**src/rtl/axi_slave_package.sv**
```systemverilog
`default_nettype none
// ============================================================================
// Module      : axi_slave_package
// Description : Shared types and helpers for the AXI slave bridge: the
//               requester-recorder entry layout, AXI RESP encodings, PCIe
//               completion status encodings and the status-to-RESP mapping.
// Revision    : 1.0 - initial release
// ============================================================================
package axi_slave_package;

    // Requester recorder geometry
    localparam int REQUESTER_RECORDER_ADDR_WIDTH = 5;
    localparam int RECORDER_ID_WIDTH             = 8;
    localparam int RECORDER_BC_WIDTH             = 13;
    localparam int REQUESTER_RECORDER_WIDTH      = 2 + RECORDER_ID_WIDTH + RECORDER_BC_WIDTH;

    // One outstanding request, packed MSB to LSB
    typedef struct packed {
        logic                         valid;
        logic                         is_write;
        logic [RECORDER_ID_WIDTH-1:0] axi_id;
        logic [RECORDER_BC_WIDTH-1:0] rem_bytes;
    } recorder_entry_t;

    // AXI RESP encodings
    localparam logic [1:0] AXI_RESP_OKAY   = 2'b00;
    localparam logic [1:0] AXI_RESP_EXOKAY = 2'b01;
    localparam logic [1:0] AXI_RESP_SLVERR = 2'b10;
    localparam logic [1:0] AXI_RESP_DECERR = 2'b11;

    // PCIe completion status encodings
    localparam logic [2:0] CPL_STATUS_SC  = 3'b000;
    localparam logic [2:0] CPL_STATUS_UR  = 3'b001;
    localparam logic [2:0] CPL_STATUS_CRS = 3'b010;
    localparam logic [2:0] CPL_STATUS_CA  = 3'b100;

    // Unsupported Request means nothing answers at that address, so it maps
    // to DECERR; every other failure is reported as a slave error.
    function automatic logic [1:0] cpl_status_to_resp(input logic [2:0] status);
        logic [1:0] resp;
        case (status)
            CPL_STATUS_SC: resp = AXI_RESP_OKAY;
            CPL_STATUS_UR: resp = AXI_RESP_DECERR;
            default:       resp = AXI_RESP_SLVERR;
        endcase
        return resp;
    endfunction

endpackage
`default_nettype wire

```
**src/rtl/completion_tag_matcher.sv**
```systemverilog
`default_nettype none
// ============================================================================
// Module      : completion_tag_matcher
// Description : Matches parsed PCIe completion headers against the requester
//               recorder (indexed by tag), updates or retires the entry and
//               emits one AXI response descriptor per completion. Completions
//               to non-outstanding tags are flagged and counted.
// Ports       : clk/ARESET      - clock, async active-high reset
//               cpl_*           - completion header in (valid/ready)
//               resp_rd_*       - recorder combinational read port
//               resp_wr_*       - recorder write port
//               rsp_*           - AXI response descriptor out (valid/ready)
//               unexp_cpl/cnt   - unmatched completion pulse / saturating count
// Revision    : 1.0 - initial release
// ============================================================================
module completion_tag_matcher
    import axi_slave_package::*;
#(
    parameter int TAG_WIDTH = REQUESTER_RECORDER_ADDR_WIDTH,
    parameter int ID_WIDTH  = RECORDER_ID_WIDTH,
    parameter int BC_WIDTH  = RECORDER_BC_WIDTH
) (
    input  logic                                clk,
    input  logic                                ARESET,
    input  logic                                cpl_valid,
    output logic                                cpl_ready,
    input  logic [TAG_WIDTH-1:0]                cpl_tag,
    input  logic [2:0]                          cpl_status,
    input  logic [11:0]                         cpl_byte_count,
    input  logic [9:0]                          cpl_length_dw,
    output logic [TAG_WIDTH-1:0]                resp_rd_addr,
    input  logic [REQUESTER_RECORDER_WIDTH-1:0] resp_rd_data,
    output logic                                resp_wr_en,
    output logic [TAG_WIDTH-1:0]                resp_wr_addr,
    output logic [REQUESTER_RECORDER_WIDTH-1:0] resp_wr_data,
    output logic                                rsp_valid,
    input  logic                                rsp_ready,
    output logic [ID_WIDTH-1:0]                 rsp_id,
    output logic [1:0]                          rsp_resp,
    output logic                                rsp_last,
    output logic                                rsp_is_write,
    output logic                                unexp_cpl,
    output logic [7:0]                          unexp_cnt
);

    localparam int c_EW = REQUESTER_RECORDER_WIDTH;

    localparam logic [1:0] c_ST_IDLE   = 2'd0;
    localparam logic [1:0] c_ST_LOOKUP = 2'd1;
    localparam logic [1:0] c_ST_WRITE  = 2'd2;
    localparam logic [1:0] c_ST_RESP   = 2'd3;

    logic [1:0]          r_state;
    logic [1:0]          w_next_state;

    logic [TAG_WIDTH-1:0] r_tag;
    logic [2:0]           r_status;
    logic [BC_WIDTH-1:0]  r_bc;
    logic [BC_WIDTH:0]    r_len_bytes;
    logic [c_EW-1:0]      r_entry;
    logic [7:0]           r_unexp_cnt;
    logic [ID_WIDTH-1:0]  r_rsp_id;
    logic [1:0]           r_rsp_resp;
    logic                 r_rsp_last;
    logic                 r_rsp_is_write;

    logic [BC_WIDTH-1:0]  w_bc_in;
    logic [BC_WIDTH:0]    w_len_in;
    logic                 w_last;
    logic [BC_WIDTH-1:0]  w_rem;
    logic                 w_hit;
    logic                 w_unused;

    // Byte Count of zero encodes a full 4 KiB.
    assign w_bc_in  = (cpl_byte_count == 12'd0) ? BC_WIDTH'(4096) : BC_WIDTH'(cpl_byte_count);
    assign w_len_in = (BC_WIDTH+1)'({cpl_length_dw, 2'b00});

    assign w_hit = resp_rd_data[c_EW-1];

    // An error ends the request, writes complete in one shot, and a read is
    // done once this completion carries all the bytes still outstanding.
    assign w_last = (r_status != CPL_STATUS_SC) || r_entry[c_EW-2] ||
                    ({1'b0, r_bc} <= r_len_bytes);
    // Only used when not last, so byte count exceeds payload and cannot wrap.
    assign w_rem  = r_bc - r_len_bytes[BC_WIDTH-1:0];

    // The stored remaining-byte field is superseded by the header byte count.
    assign w_unused = ^r_entry[BC_WIDTH-1:0];

    // ------------------------------------------------------------------
    // State register
    // ------------------------------------------------------------------
    always_ff @(posedge clk or posedge ARESET) begin
        if (ARESET) begin
            r_state <= c_ST_IDLE;
        end else begin
            r_state <= w_next_state;
        end
    end

    // ------------------------------------------------------------------
    // Next state and strobes
    // ------------------------------------------------------------------
    always_comb begin
        w_next_state = r_state;
        cpl_ready    = 1'b0;
        resp_wr_en   = 1'b0;
        resp_wr_data = '0;
        rsp_valid    = 1'b0;
        unexp_cpl    = 1'b0;
        case (r_state)
            c_ST_IDLE: begin
                cpl_ready = ~ARESET;
                if (cpl_valid) begin
                    w_next_state = c_ST_LOOKUP;
                end
            end
            c_ST_LOOKUP: begin
                if (w_hit) begin
                    w_next_state = c_ST_WRITE;
                end else begin
                    unexp_cpl    = 1'b1;
                    w_next_state = c_ST_IDLE;
                end
            end
            c_ST_WRITE: begin
                resp_wr_en   = 1'b1;
                // All-zeros retires the entry; otherwise keep valid/is_write/id.
                resp_wr_data = w_last ? '0 : {r_entry[c_EW-1:BC_WIDTH], w_rem};
                w_next_state = c_ST_RESP;
            end
            c_ST_RESP: begin
                rsp_valid = 1'b1;
                if (rsp_ready) begin
                    w_next_state = c_ST_IDLE;
                end
            end
            default: begin
                w_next_state = c_ST_IDLE;
            end
        endcase
    end

    // ------------------------------------------------------------------
    // Datapath registers
    // ------------------------------------------------------------------
    always_ff @(posedge clk or posedge ARESET) begin
        if (ARESET) begin
            r_tag          <= '0;
            r_status       <= '0;
            r_bc           <= '0;
            r_len_bytes    <= '0;
            r_entry        <= '0;
            r_unexp_cnt    <= '0;
            r_rsp_id       <= '0;
            r_rsp_resp     <= '0;
            r_rsp_last     <= 1'b0;
            r_rsp_is_write <= 1'b0;
        end else begin
            case (r_state)
                c_ST_IDLE: begin
                    if (cpl_valid) begin
                        r_tag       <= cpl_tag;
                        r_status    <= cpl_status;
                        r_bc        <= w_bc_in;
                        r_len_bytes <= w_len_in;
                    end
                end
                c_ST_LOOKUP: begin
                    r_entry <= resp_rd_data;
                    if (!w_hit && (r_unexp_cnt != 8'hFF)) begin
                        r_unexp_cnt <= r_unexp_cnt + 8'd1;
                    end
                end
                c_ST_WRITE: begin
                    r_rsp_id       <= r_entry[c_EW-3 -: ID_WIDTH];
                    r_rsp_resp     <= cpl_status_to_resp(r_status);
                    r_rsp_last     <= w_last;
                    r_rsp_is_write <= r_entry[c_EW-2];
                end
                default: begin
                end
            endcase
        end
    end

    assign resp_rd_addr = r_tag;
    assign resp_wr_addr = r_tag;
    assign rsp_id       = r_rsp_id;
    assign rsp_resp     = r_rsp_resp;
    assign rsp_last     = r_rsp_last;
    assign rsp_is_write = r_rsp_is_write;
    assign unexp_cnt    = r_unexp_cnt;

endmodule
`default_nettype wire

```
**config.mk**
```make
export PLATFORM = ihp-sg13g2
export DESIGN_NAME = completion_tag_matcher
export DESIGN_NICKNAME = d
export VERILOG_FILES = /design/src/rtl/axi_slave_package.sv /design/src/rtl/completion_tag_matcher.sv
export SDC_FILE = /design/constraint.sdc
export NUM_CORES = 1
export LEC_CHECK = 0
export BUFFER_PORTS_ARGS = -buffer_cell sg13g2_buf_2
export CAP_MARGIN = 20
export CORE_MARGIN = 20
export CORE_UTILIZATION = 52
export CTS_CLUSTER_DIAMETER = 50
export DETAILED_ROUTE_END_ITERATION = 8
export GPL_TIMING_DRIVEN = 0
export PLACE_DENSITY = 0.87
export SYNTH_ARGS = -nofsm -noshare
export SYNTH_HDL_FRONTEND = slang
export SYNTH_SLANG_ARGS = --single-unit
```
**constraint.sdc**
```tcl
create_clock -name clk -period 1.82 [get_ports clk]
set_clock_uncertainty 0.2 [all_clocks]
set_input_delay 0.091 -clock clk [delete_from_list [all_inputs] [get_ports clk]]
set_output_delay 0.091 -clock clk [all_outputs]
set_load 0.01 [all_outputs]
```
# == Yosys cells after proc, flatten, opt, wreduce, memory -nomap -nowiden ==
# Cells that the tools add are included.
# op_classes
eq_ne,7
order_cmp,1
n_bitwise,1
add_sub_neg,2
mux,13
n_reduce_logical,11
# ops
cell,n
$mux W23,2
$le A13 B12 Y1,1
$mux W13,1
$sub A13 B12 Y13,1
$logic_not A12 Y1,1
$add A8 B1 Y8 const B,1
$ne A8 B8 Y1 const B,1
$pmux W2 S4,1
$mux W2,3
$reduce_and A2 Y1,3
$mux W1,5
$eq A2 B2 Y1 const B,2
$ne A2 B2 Y1 const B,2
$pmux W2 S2,1
$eq A3 B1 Y1 const B,1
$logic_not A3 Y1,1
$reduce_bool A3 Y1,1
$eq A2 B1 Y1 const B,1
$logic_not A2 Y1,1
$logic_or A1 B1 Y1,2
$logic_and A1 B1 Y1,1
$logic_not A1 Y1,1
$not A1 Y1,1
# word_totals
register_bits,76
output_inout_bits,57
elab_cells,46
input_bits,57

# == Logic depth before layout (Yosys ltp) ==
# Gate-level depths: netlist of the first run.
# depth
depth_word,5
mapped_depth,8
mapped_depth_nobuf,7

# == Worst setup path after synthesis of the first run ==
# OpenSTA, ideal clock, no wires.
# synth_timing
kind,register to output
start,reg r_bc[2]
end,out resp_wr_data[13]
stages_incl_launch_ff,9
setup_slack_ps,414
arrival_time_ps,1115
n_path_buf,1
required_time_ps,1529
cell_sequence,dfrbpq_1 > nand2b_2 > a21o_2 > nand3_1 > a21oi_2 > o21ai_1 > a21oi_2 > buf_8 > and2_1
# synth_between
elab_chain_cells,4
# synth_rtl
item,line,source
"start, declared",completion_tag_matcher.sv:58,logic [BC_WIDTH-1:0] r_bc;
"start signal, assigned",completion_tag_matcher.sv:165,r_bc <= w_bc_in;
$le A13 B12 Y1,completion_tag_matcher.sv:83,"({1'b0, r_bc} <= r_len_bytes);"
$logic_or A1 B1 Y1,completion_tag_matcher.sv:82,assign w_last = (r_status != CPL_STATUS_SC) || r_entry[c_EW-2] ||
$mux W23,completion_tag_matcher.sv:129,"resp_wr_data = w_last ? '0 : {r_entry[c_EW-1:BC_WIDTH], w_rem};"
$mux W23,completion_tag_matcher.sv:111,case (r_state)
"end, declared",completion_tag_matcher.sv:35,"output logic [REQUESTER_RECORDER_WIDTH-1:0] resp_wr_data,"
# No other way between the ends.

# == Worst setup path in the final report of the first run ==
# layout_timing
start,reg r_bc[11]
end,out resp_wr_data[13]
# Same word-level chain as after synthesis.

==> results of run 1 <==
worst min-delay path by stage:
stage	slack [ps]	cells past startpoint	to
after floorplan	-1	2	r_entry[22]
after CTS	90	2	rsp_last
after detailed placement	80	3	r_state[1]
after global placement	70	2	rsp_last
after global routing	100	3	resp_rd_addr[1]
final	90	2	rsp_last
power by group through the flow:
stage	clock network [uW]	logic, uW	registers [uW]
floorplan	0	1480	3080
finish	1050	2770	3170
global placement	0	1980	3110
detailed placement	0	2100	3140
CTS	1050	2520	3130
global route	1120	2960	3220
timing repair:
| action | in CTS | in global routing |
|---|---|---|
| setup buffers | 40 | 7 |
| hold buffers | 44 | 0 |
| resized for setup | 36 | 8 |
| pin swaps | 23 | 12 |
| setup endpoints to repair | 22 | 22 |
| hold endpoints to repair | 52 | 0 |
cell type report:
cell class | count | area (um^2) | area share (%)
Buffer | 14 | 134.3 | 1.606
Clock buffer | 17 | 391.9 | 4.686
Clock inverter | 1 | 5.443 | 0.06509
Inverter | 13 | 70.76 | 0.8462
Multi-Input combinational cell | 199 | 2471 | 29.55
Sequential cell | 63 | 3108 | 37.17
Tie cell | 1 | 7.258 | 0.08679
Timing Repair Buffer | 204 | 2174 | 25.99
sequential cells by signal (all words and copies together), names as in the netlist:
| register | cells |
|---|---|
| rsp_is_write | 1 |
| rsp_last | 1 |
| rsp_id | 8 |
| r_entry | 10 |
| r_len_bytes | 10 |
| r_bc | 13 |
| r_status | 3 |
| r_state | 2 |
| rsp_resp | 2 |
| resp_rd_addr | 5 |
| unexp_cnt | 8 |
per-layer routing:
| metal | vias up | global-route usage, % |
|---|---|---|
| Metal5 | - | 0 |
| Metal4 | 0 | 1.528 |
| Metal3 | 210 | 13.18 |
| Metal2 | 1480 | 27.90 |
| Metal1 | 1486 | - |
metrics by stage:
step                      cell area, um^2  cells  hold slack, ps
final                                8363    512           86.28
after global routing                 8363    512           102.6
after CTS                            8297    508           87.85
after detailed placement             6721    407           80.23
after global placement               6590    389           73.39
after floorplan                      5692    290          -1.145
cell usage in the layout (no fill, tap or decap), types with 2 or more instances in the layout:
| cell type | instances |
|---|---|
| buf_1 | 66 |
| buf_2 | 102 |
| or3_1 | 3 |
| and3_1 | 2 |
| nor4_1 | 5 |
| nor2_2 | 8 |
| a21o_1 | 4 |
| nor3_1 | 5 |
| dfrbpq_1 | 51 |
| xor2_1 | 7 |
| dfrbpq_2 | 12 |
| nand2b_1 | 7 |
| nand3_1 | 8 |
| nor2b_1 | 8 |
| inv_1 | 14 |
| xnor2_1 | 13 |
| a21oi_2 | 4 |
| mux2_1 | 48 |
| buf_16 | 2 |
| or2_2 | 2 |
| nand4_1 | 2 |
| a221oi_1 | 2 |
| nor2_1 | 7 |
| o21ai_1 | 9 |
| buf_8 | 20 |
| nand2_1 | 14 |
| nor2b_2 | 3 |
| dlygate4sd3_1 | 44 |
| a21oi_1 | 11 |
| or2_1 | 2 |
| and2_1 | 17 |
logic make-up after synthesis:
| family | synth area share, % |
|---|---|
| simple gates | 15.59 |
| flops | 54.22 |
| mux | 15.65 |
| compound gates | 5.865 |
| buf+inv | 3.443 |
| xor+xnor | 5.100 |
| other cells | 0.1275 |
worst reg2reg max path, stage by stage, from the launching register on:
cell and delay (ps):
dfrbpq_1 240, nor2b_1 200, buf_1 170, buf_1 250
nand2_1 140, nand2_1 60, dlygate4sd3_1 360
==> out/metrics.csv, run 1 <==
metric,value,unit
power.leakage,0.2065,uW
cpLargestDelayFamily,simple AND/OR/NAND/NOR gates,
die_h,144.6,um
syn_nets,347,
clock_sinks,63,
drv_fanout,1,
coreArea,10240,um^2
regToRegEndpoint,r_state[1],
power,6992,uW
period_minus_slack,1987,ps
yosysWarnings,1,
p_comb_share,39.6,%
ff2ff_setup_slack,70,ps
synth_flop_cell,dfrbpq_1,
antenna_left,0,
maxCapViolCount,0,
crit_path_start_kind,flop,
fill_cells,335,
die_area,20910,um^2
ys_ff_latch,63,
p_int,4888,uW
clockPowerShare,15.1,%
via_per_inst,6.203,
cp_slowest_cell,dfrbpq_1,
n_antenna_cell,0,
cpMostUsedCell,buf_2,
worst-path-buf-inv,4,
setup_violations,22,
start_util,55.60,%
layout_setup_ws,-166.8,ps
synthesis.area,5692,um^2
seqPwrFrac,45.3,%
path_cells,nand2b_1 > nor2b_2 > nand2_1 > nor2_1 > o21ai_1 > buf_2 > a21oi_2 > buf_8 > buf_16 > and2_1 > buf_2,
num_vias,3176,
final_layout_size_suffix_gt1_share,31.45,%
synthCells,290,
dr_wl_metal3,5.800,mm
grt_pass1_vias,3145,
antenna_found_initial,0,
ios,114,
final.setup.tns,-3230,ps
routed.top_layer,Metal4,
syn_avg_cell_area,19.63,um^2
min_from,rsp_last,
hpwl,9.813,mm
io_buffer_count,99,
first_pass_iters,4,
pre_cts_slack,-101.3,ps
tightestPinTransition,262.0,ps
crit_cells,11,
rsz0062_at_grt,true,
max_slew_margin,89.55,%
yosys.area.top_type,dfrbpq_1,
wirelength_metal2,8.731,mm
ys_seq_area_share,54.22,%
yosysMostFrequentCell,dfrbpq_1,
path_clk_slew,30,ps
reg2reg_depth,6,
crit_type,reg -> out,
failed_checks,"fanout limit, setup timing",
cts_buffers,17,
required,1530,ps
slew_viol_final,0,
drc,0,
grt_usage,10.13,%
post_drt_wl_per_cell,31.08,um
grt_first_pass_wirelength,23.36,mm
crit_path_end_kind,primary output,
min_path_type,reg -> reg,
power_density,836.2,nW/um^2
grt_overflow,0,
critPathMaxFanout,8,
setup.worst_path.end,resp_wr_data[13],
status,"finished, violations left",
place.gp.congestion,0.5701,
clockRootBuffer,buf_4,
area_delta_synth_final,46.92,%
regToRegStartpoint,r_state[0],
yosys-top-cells-area,"dfrbpq_1, mux2_1, xnor2_1, and2_1, a21oi_1",
yosys-top-cells-count,"dfrbpq_1, mux2_1, and2_1",
synth_top_area_share,54.22,%
wl_metal4,1.382,mm
drtIter0Drc,294,
fin_nets,570,
clock.fmax,503.3,MHz
cts_max_level,4,
row_count,26,
crit_arrival,1700,ps
startpoint,r_bc[11],
slowest_delay,210,ps
hold_violations,0,
wl,15.91,mm
fin_crit_sh,109.2,%
p_sw_share,30.09,%
ir_drop,9.086,mV
worstSkewPairLatency,330,ps
p_sw,2104,uW
taps,0,
die_w,144.6,um
final_util,81.69,%
cts_tree,done,
yosysUniqueCellTypes,33,
grt_max_degree,17,
clk_path_buf_depth,2,
No activity file was read; power rests on OpenSTA's default activity.
==> run 2: changes to the inputs <==
--- a/config.mk
+++ b/config.mk
@@ -8,11 +8,11 @@
 export BUFFER_PORTS_ARGS = -buffer_cell sg13g2_buf_2
 export CAP_MARGIN = 20
 export CORE_MARGIN = 20
-export CORE_UTILIZATION = 52
+export CORE_UTILIZATION = 56
 export CTS_CLUSTER_DIAMETER = 50
 export DETAILED_ROUTE_END_ITERATION = 8
 export GPL_TIMING_DRIVEN = 0
-export PLACE_DENSITY = 0.87
+export PLACE_DENSITY = 0.93
 export SYNTH_ARGS = -nofsm -noshare
 export SYNTH_HDL_FRONTEND = slang
 export SYNTH_SLANG_ARGS = --single-unit
==> constraint.sdc (replaced) <==
create_clock -name clk -period 2.4 [get_ports clk]
set_clock_uncertainty 0.2 [all_clocks]
set_input_delay 0.12 -clock clk [delete_from_list [all_inputs] [get_ports clk]]
set_output_delay 0.12 -clock clk [all_outputs]
set_load 0.01 [all_outputs]
==> run 2 against run 1 <==
Global-route usage fell by 0.68 points. First-iteration DRC count fell by 40%. Combinational power fell by 40%. Flip-flop and latch count did not move. Hold slack got worse by 68 ps. Worst setup slack improved by 310 ps. Critical path type unchanged. Sequential share of layout area rose by 2.2 points. The run ends with fanout limit unresolved. Non-clock buffer count fell by 42. Utilization rose by 1.0 points. Final cell count fell by 8.2%.
==> out/metrics.csv, run 2 (same netlist as run 1, synthesis figures left out) <==
metric,value,unit,change
status,"finished, violations left",,
failed_checks,fanout limit,,
cpMostUsedCell,a21oi_2,,
rsz0062_at_grt,false,,
die_w,140.8,um,-2.6%
clock_sinks,63,,unchanged
io_buffer_count,99,,unchanged
cts_tree,done,,
path_cells,xor2_1 > nor2_2 > nand3_1 > a21oi_2 > o21ai_1 > a21oi_2 > buf_8 > buf_1 > and2_1 > buf_2,,
start_util,60.04,%,+4.4 points
drv_fanout,1,,unchanged
hold_violations,0,,unchanged
required,2080,ps,+550 ps
cp_slowest_cell,dfrbpq_1,,
clockRootBuffer,buf_4,,
crit_path_start_kind,flop,,
worst-path-buf-inv,3,,-1
timing.hold.ws,18.54,ps,-67.75 ps
p_int,3519,uW,-28%
drc,0,,unchanged
wirelength_metal2,7.413,mm,-15%
n_antenna_cell,0,,unchanged
clock.fmax,443.0,MHz,
maxCapViolCount,0,,unchanged
crit_type,reg -> out,,
coreArea,9480,um^2,-7.4%
top_register,r_bc,,
crit_arrival,1940,ps,+240 ps
seqPwrFrac,49.0,%,+3.7 points
multiInputGateArea,2402,um^2,-2.8%
slowest_delay,240,ps,+30 ps
worstSkewPairLatency,330,ps,about the same
cts_max_level,4,,unchanged
max_slew_margin,89.52,%,about the same
final.setup.tns,0,ps,+3230 ps
post_drt_wl_per_cell,28.93,um,-6.9%
setup_violations,0,,-100%
first_pass_iters,4,,unchanged
hpwl,9.655,mm,-1.6%
ir_drop,5.796,mV,-36%
cts_buffers,17,,unchanged
final_util,82.74,%,+1.0 points
period_minus_slack,2258,ps,
largest_register_ff_count,13,,unchanged
crit_path_end_kind,primary output,,
slew_viol_final,0,,unchanged
p_sw_share,27.29,%,-2.8 points
final_layout_size_suffix_gt1_share,26.81,%,-4.6 points
taps,0,,unchanged
drtIter0Drc,177,,-40%
grt_max_degree,17,,unchanged
clockPowerShare,16.4,%,+1.3 points
fin_crit_sh,94.06,%,
dr_wl_metal3,5.546,mm,-4.4%
layout_common_cells,"buf_2, dfrbpq_1, mux2_1, dlygate4sd3_1, buf_1",,
fin_nets,528,,-7.4%
p_sw,1321,uW,-37%
ios,114,,unchanged
p_comb_share,34.6,%,-5.0 points
power.leakage,0.1798,uW,-13%
wl_metal4,634,um,-54%
row_count,25,,-3.8%
routed.top_layer,Metal5,,
min_path_type,in -> async,,
ctsResizeCount,0,,-100%
cpLargestDelayFamily,compound AO/OA/AOI/OAI gates,,
via_per_inst,5.911,,-4.7%
top_regs,"r_bc x13, r_entry x10, r_len_bytes x10",,
path_clk_slew,30,ps,about the same
tightestPinTransition,262.7,ps,+0.6468 ps
antenna_left,0,,unchanged
grt_overflow,0,,unchanged
area_delta_synth_final,37.81,%,
grt_usage,9.453,%,-0.68 points
antenna_found_initial,0,,unchanged
grt_pass1_vias,2796,,-11%
wl,13.60,mm,-15%
critPathMaxFanout,8,,unchanged
fill_cells,323,,-3.6%
die_h,140.8,um,-2.6%
register_area,3086,um^2,-0.70%
power_density,617.0,nW/um^2,-26%
grt_first_pass_wirelength,20.20,mm,-14%
place.gp.congestion,0.5514,,-3.3%
die_area,19830,um^2,-5.2%
clk_path_buf_depth,2,,unchanged
num_vias,2778,,-13%
mostFrequentLayoutCell,buf_2,,
ff2ff_setup_slack,700,ps,+630 ps
==> run 2: cell count changes in the layout (fill, tap and decap cells not counted), sizes merged <==
cell / before / now
buf: 191 / 149
==> run 2: power by group through the flow <==
stage,clock network [uW],logic [uW],registers [uW]
floorplan,0,1120,2340
global placement,0,1500,2360
detailed placement,0,1570,2390
CTS,801,1650,2370
global route,843,1820,2420
finish,793,1670,2370
==> run 2: worst register-to-register path: stages, from the launching register on <==
cell and delay (ps):
dfrbpq_1 250, nor2b_1 200, buf_1 150, buf_1 240
nand2_1 130, nand2_1 50, dlygate4sd3_1 360
==> run 2: final timing paths <==
kind / from / endpoint / depth (start not counted)
max: r_len_bytes[4] / resp_wr_data[14] / 10
min: ARESET / r_len_bytes[10] / 3
max reg2reg: r_state[0] / r_state[1] / 6
min reg2reg: r_bc[12] / r_bc[12] / 2
max in group asynchronous: ARESET / r_entry[20] / 4
min in group clk: r_bc[12] / r_bc[12] / 2
==> run 2: area by class of cell <==
cell class | count | share of cell area (%)
plain buffers | 14 | 1.596
clock buffers | 17 | 4.997
clock inverters | 1 | 0.06940
inverters | 13 | 0.9022
multi-input cells | 199 | 30.63
flip-flops and latches | 63 | 39.35
tie cells | 1 | 0.09253
repair buffers | 162 | 22.37
==> run 2: routing by layer <==
metal / GRT usage, % / vias to the layer above
Metal1: - / 1400
Metal2: 26.12 / 1271
Metal3: 13.13 / 105
Metal4: 0.2849 / 2
Metal5: 0 / -
==> run 2: stage by stage <==
| step | instances | power (uW) | worst slack, ps | area, um^2 |
|---|---|---|---|---|
| final | 470 | 4840 | 142.5 | 7844 |
| after global routing | 470 | 5079 | 0.05307 | 7844 |
| after CTS | 468 | 4820 | 131.2 | 7829 |
| after detailed placement | 406 | 3957 | 481.2 | 6713 |
| after global placement | 389 | 3855 | 368.3 | 6590 |
| after floorplan | 290 | 3456 | 767.9 | 5692 |
==> run 2: what timing repair did <==
item | 4_1_cts | 5_1_grt
hold buffers | 44 | 0
endpoints found under the setup margin | 0 | 8
setup buffers | 0 | 2
hold endpoints to repair | 51 | 0
==> run 3: changes to the inputs <==
==> constraint.sdc (replaced) <==
create_clock -name clk -period 2.4 [get_ports clk]
set_clock_uncertainty 0.2 [all_clocks]
set_input_delay 0.12 -clock clk [delete_from_list [all_inputs] [get_ports clk]]
set_output_delay 0.12 -clock clk [all_outputs]
set_load 0.05 [all_outputs]
==> run 3 against run 2 <==
The flow still finishes with violations (fanout limit). Clock-buffer cell count stayed put. Worst setup slack better by 27 ps. Routed wire length is 0.43% higher. Design area hardly changed. Via count is 0.25% higher. Final cell count stayed put. Maximum frequency is 1.2% higher. Global-route usage stayed put. Sequential share of layout area hardly changed.
==> out/metrics.csv, run 3 (same netlist as run 1, synthesis figures left out) <==
metric,value,unit,change
required,2080,ps,about the same
placed_area,6713,um^2,unchanged
final.setup.tns,0,ps,unchanged
drc,0,,unchanged
drv_fanout,1,,unchanged
taps,0,,unchanged
antenna_found_initial,0,,unchanged
layout_common_cells,"buf_2, dfrbpq_1, mux2_1, dlygate4sd3_1, buf_1",,
largest_register_ff_count,13,,unchanged
via_per_inst,5.926,,+0.25%
power_density,664.6,nW/um^2,+7.7%
worst-path-buf-inv,3,,unchanged
status,"finished, violations left",,
coreArea,9480,um^2,unchanged
crit_path_start_kind,flop,,
cts_tree,done,,
cts_max_level,4,,unchanged
num_vias,2785,,+0.25%
start_util,60.04,%,unchanged
die_w,140.8,um,unchanged
fin_crit_sh,92.94,%,-1.1 points
antenna_left,0,,unchanged
top_regs,"r_bc x13, r_entry x10, r_len_bytes x10",,
clk_path_buf_depth,2,,unchanged
first_pass_iters,4,,unchanged
final_area,7845,um^2,about the same
rsz0062_at_grt,false,,
cpLargestDelayFamily,compound AO/OA/AOI/OAI gates,,
n_antenna_cell,0,,unchanged
area_delta_synth_final,37.84,%,about the same
row_count,25,,unchanged
setup_violations,0,,unchanged
clock_sinks,63,,unchanged
grt_max_degree,17,,unchanged
slew_viol_final,0,,unchanged
grt_overflow,0,,unchanged
max_slew_margin,89.53,%,about the same
die_h,140.8,um,unchanged
fin_nets,528,,unchanged
slowest_delay,240,ps,about the same
grt_usage,9.453,%,unchanged
grt_pass1_vias,2796,,unchanged
p_sw_share,32.34,%,+5.0 points
ios,114,,unchanged
layout.cells.non_filler,470,,unchanged
clock.fmax,448.3,MHz,+1.2%
clockRootBuffer,buf_4,,
crit_path_end_kind,primary output,,
tightestPinTransition,262.4,ps,-0.2830 ps
hold_violations,0,,unchanged
dp.cells,406,,unchanged
wl,13.65,mm,+0.43%
hpwl,9.655,mm,unchanged
p_sw,1686,uW,+28%
drtIter0Drc,172,,-2.8%
critPathMaxFanout,8,,unchanged
place.gp.congestion,0.5514,,unchanged
final_util,82.76,%,about the same
period_minus_slack,2231,ps,-26.96 ps
die_area,19830,um^2,unchanged
cts_buffers,17,,unchanged
p_int,3528,uW,+0.25%
failed_checks,fanout limit,,
top_register,r_bc,,
final_layout_size_suffix_gt1_share,27.02,%,+0.21 points
worstSkewPairLatency,330,ps,about the same
io_buffer_count,99,,unchanged
grt_first_pass_wirelength,20.20,mm,unchanged
seqPwrFrac,45.5,%,-3.5 points
min_path_type,in -> async,,
clockPowerShare,15.2,%,-1.2 points
power.leakage,0.1795,uW,-0.17%
maxCapViolCount,0,,unchanged
crit_type,reg -> out,,
p_comb_share,39.3,%,+4.7 points
ir_drop,5.797,mV,about the same
path_cells,xor2_1 > nor2_2 > nand3_1 > a21oi_2 > o21ai_1 > a21oi_2 > buf_8 > buf_2 > and2_1 > buf_2,,
fill_cells,324,,+0.31%
path_clk_slew,30,ps,about the same
crit_arrival,1910,ps,-30 ps
cp_slowest_cell,dfrbpq_1,,
mostFrequentLayoutCell,buf_2,,
post_drt_wl_per_cell,29.05,um,+0.43%
## run 3: changes by cell type in the layout (fill, tap and decap cells not counted)
cell and delta:
buf_1 -1, buf_2 +1
## run 3: cell type report
class | count | area (um^2) | area share (%)
tie cells | 1 | 7.258 | 0.09251
clock inverters | 1 | 5.443 | 0.06938
inverters | 13 | 70.76 | 0.9019
flip-flops and latches | 63 | 3086 | 39.34
plain buffers | 14 | 125.2 | 1.596
multi-input cells | 199 | 2402 | 30.62
clock buffers | 17 | 391.9 | 4.995
repair buffers | 162 | 1756 | 22.39
## run 3: path summary, 6_finish.rpt
kind | from | end | slack [ps] | cells past startpoint
setup reg to reg | r_state[0] | r_state[1] | 690 | 6
setup / recovery | r_len_bytes[4] | resp_wr_data[20] | 170 | 10
min in group clk | r_bc[12] | r_bc[12] | 110 | 2
hold / removal | ARESET | r_len_bytes[10] | 20 | 3
hold reg to reg | r_bc[12] | r_bc[12] | 110 | 2
max in group asynchronous | ARESET | rsp_id[7] | 1580 | 4
## run 3: metal layers
metal   wire, um  GRT usage, %  part of all wire [%]
Metal3      5516         13.13                    40
Metal2      7542         26.12                    55
Metal4       583        0.2849                   4.3
Metal5        10             0                 0.073
## run 3: timing repair
action	4_1_cts	5_1_grt
setup buffers	0	2
gates resized for setup	0	1
endpoints found under the setup margin	0	9
endpoints found under the hold margin	51	0
hold buffers	44	0
## run 3: metrics by stage
stage / worst slack (ps) / hold WS [ps] / total power [uW]
finish: 169.4 / 21.35 / 5214
global route: 13.78 / 11.09 / 5451
CTS: 70.05 / 13.45 / 5192
detailed placement: 420.2 / 83.96 / 4328
global placement: 368.3 / 81.77 / 4227
floorplan: 706.7 / 27.86 / 3821
## run 3: power groups by stage
stage	Clock (uW)	Combinational, uW	Sequential, uW
global placement	0	1870	2360
detailed placement	0	1940	2390
global route	843	2190	2420
finish	791	2050	2370
CTS	801	2020	2370
floorplan	0	1230	2590
## run 3: worst reg2reg max path, delay by kind of cell (launching register included)
family	cells	stage delay, ps
buf+inv	3	750
simple gates	3	380
flops	1	260
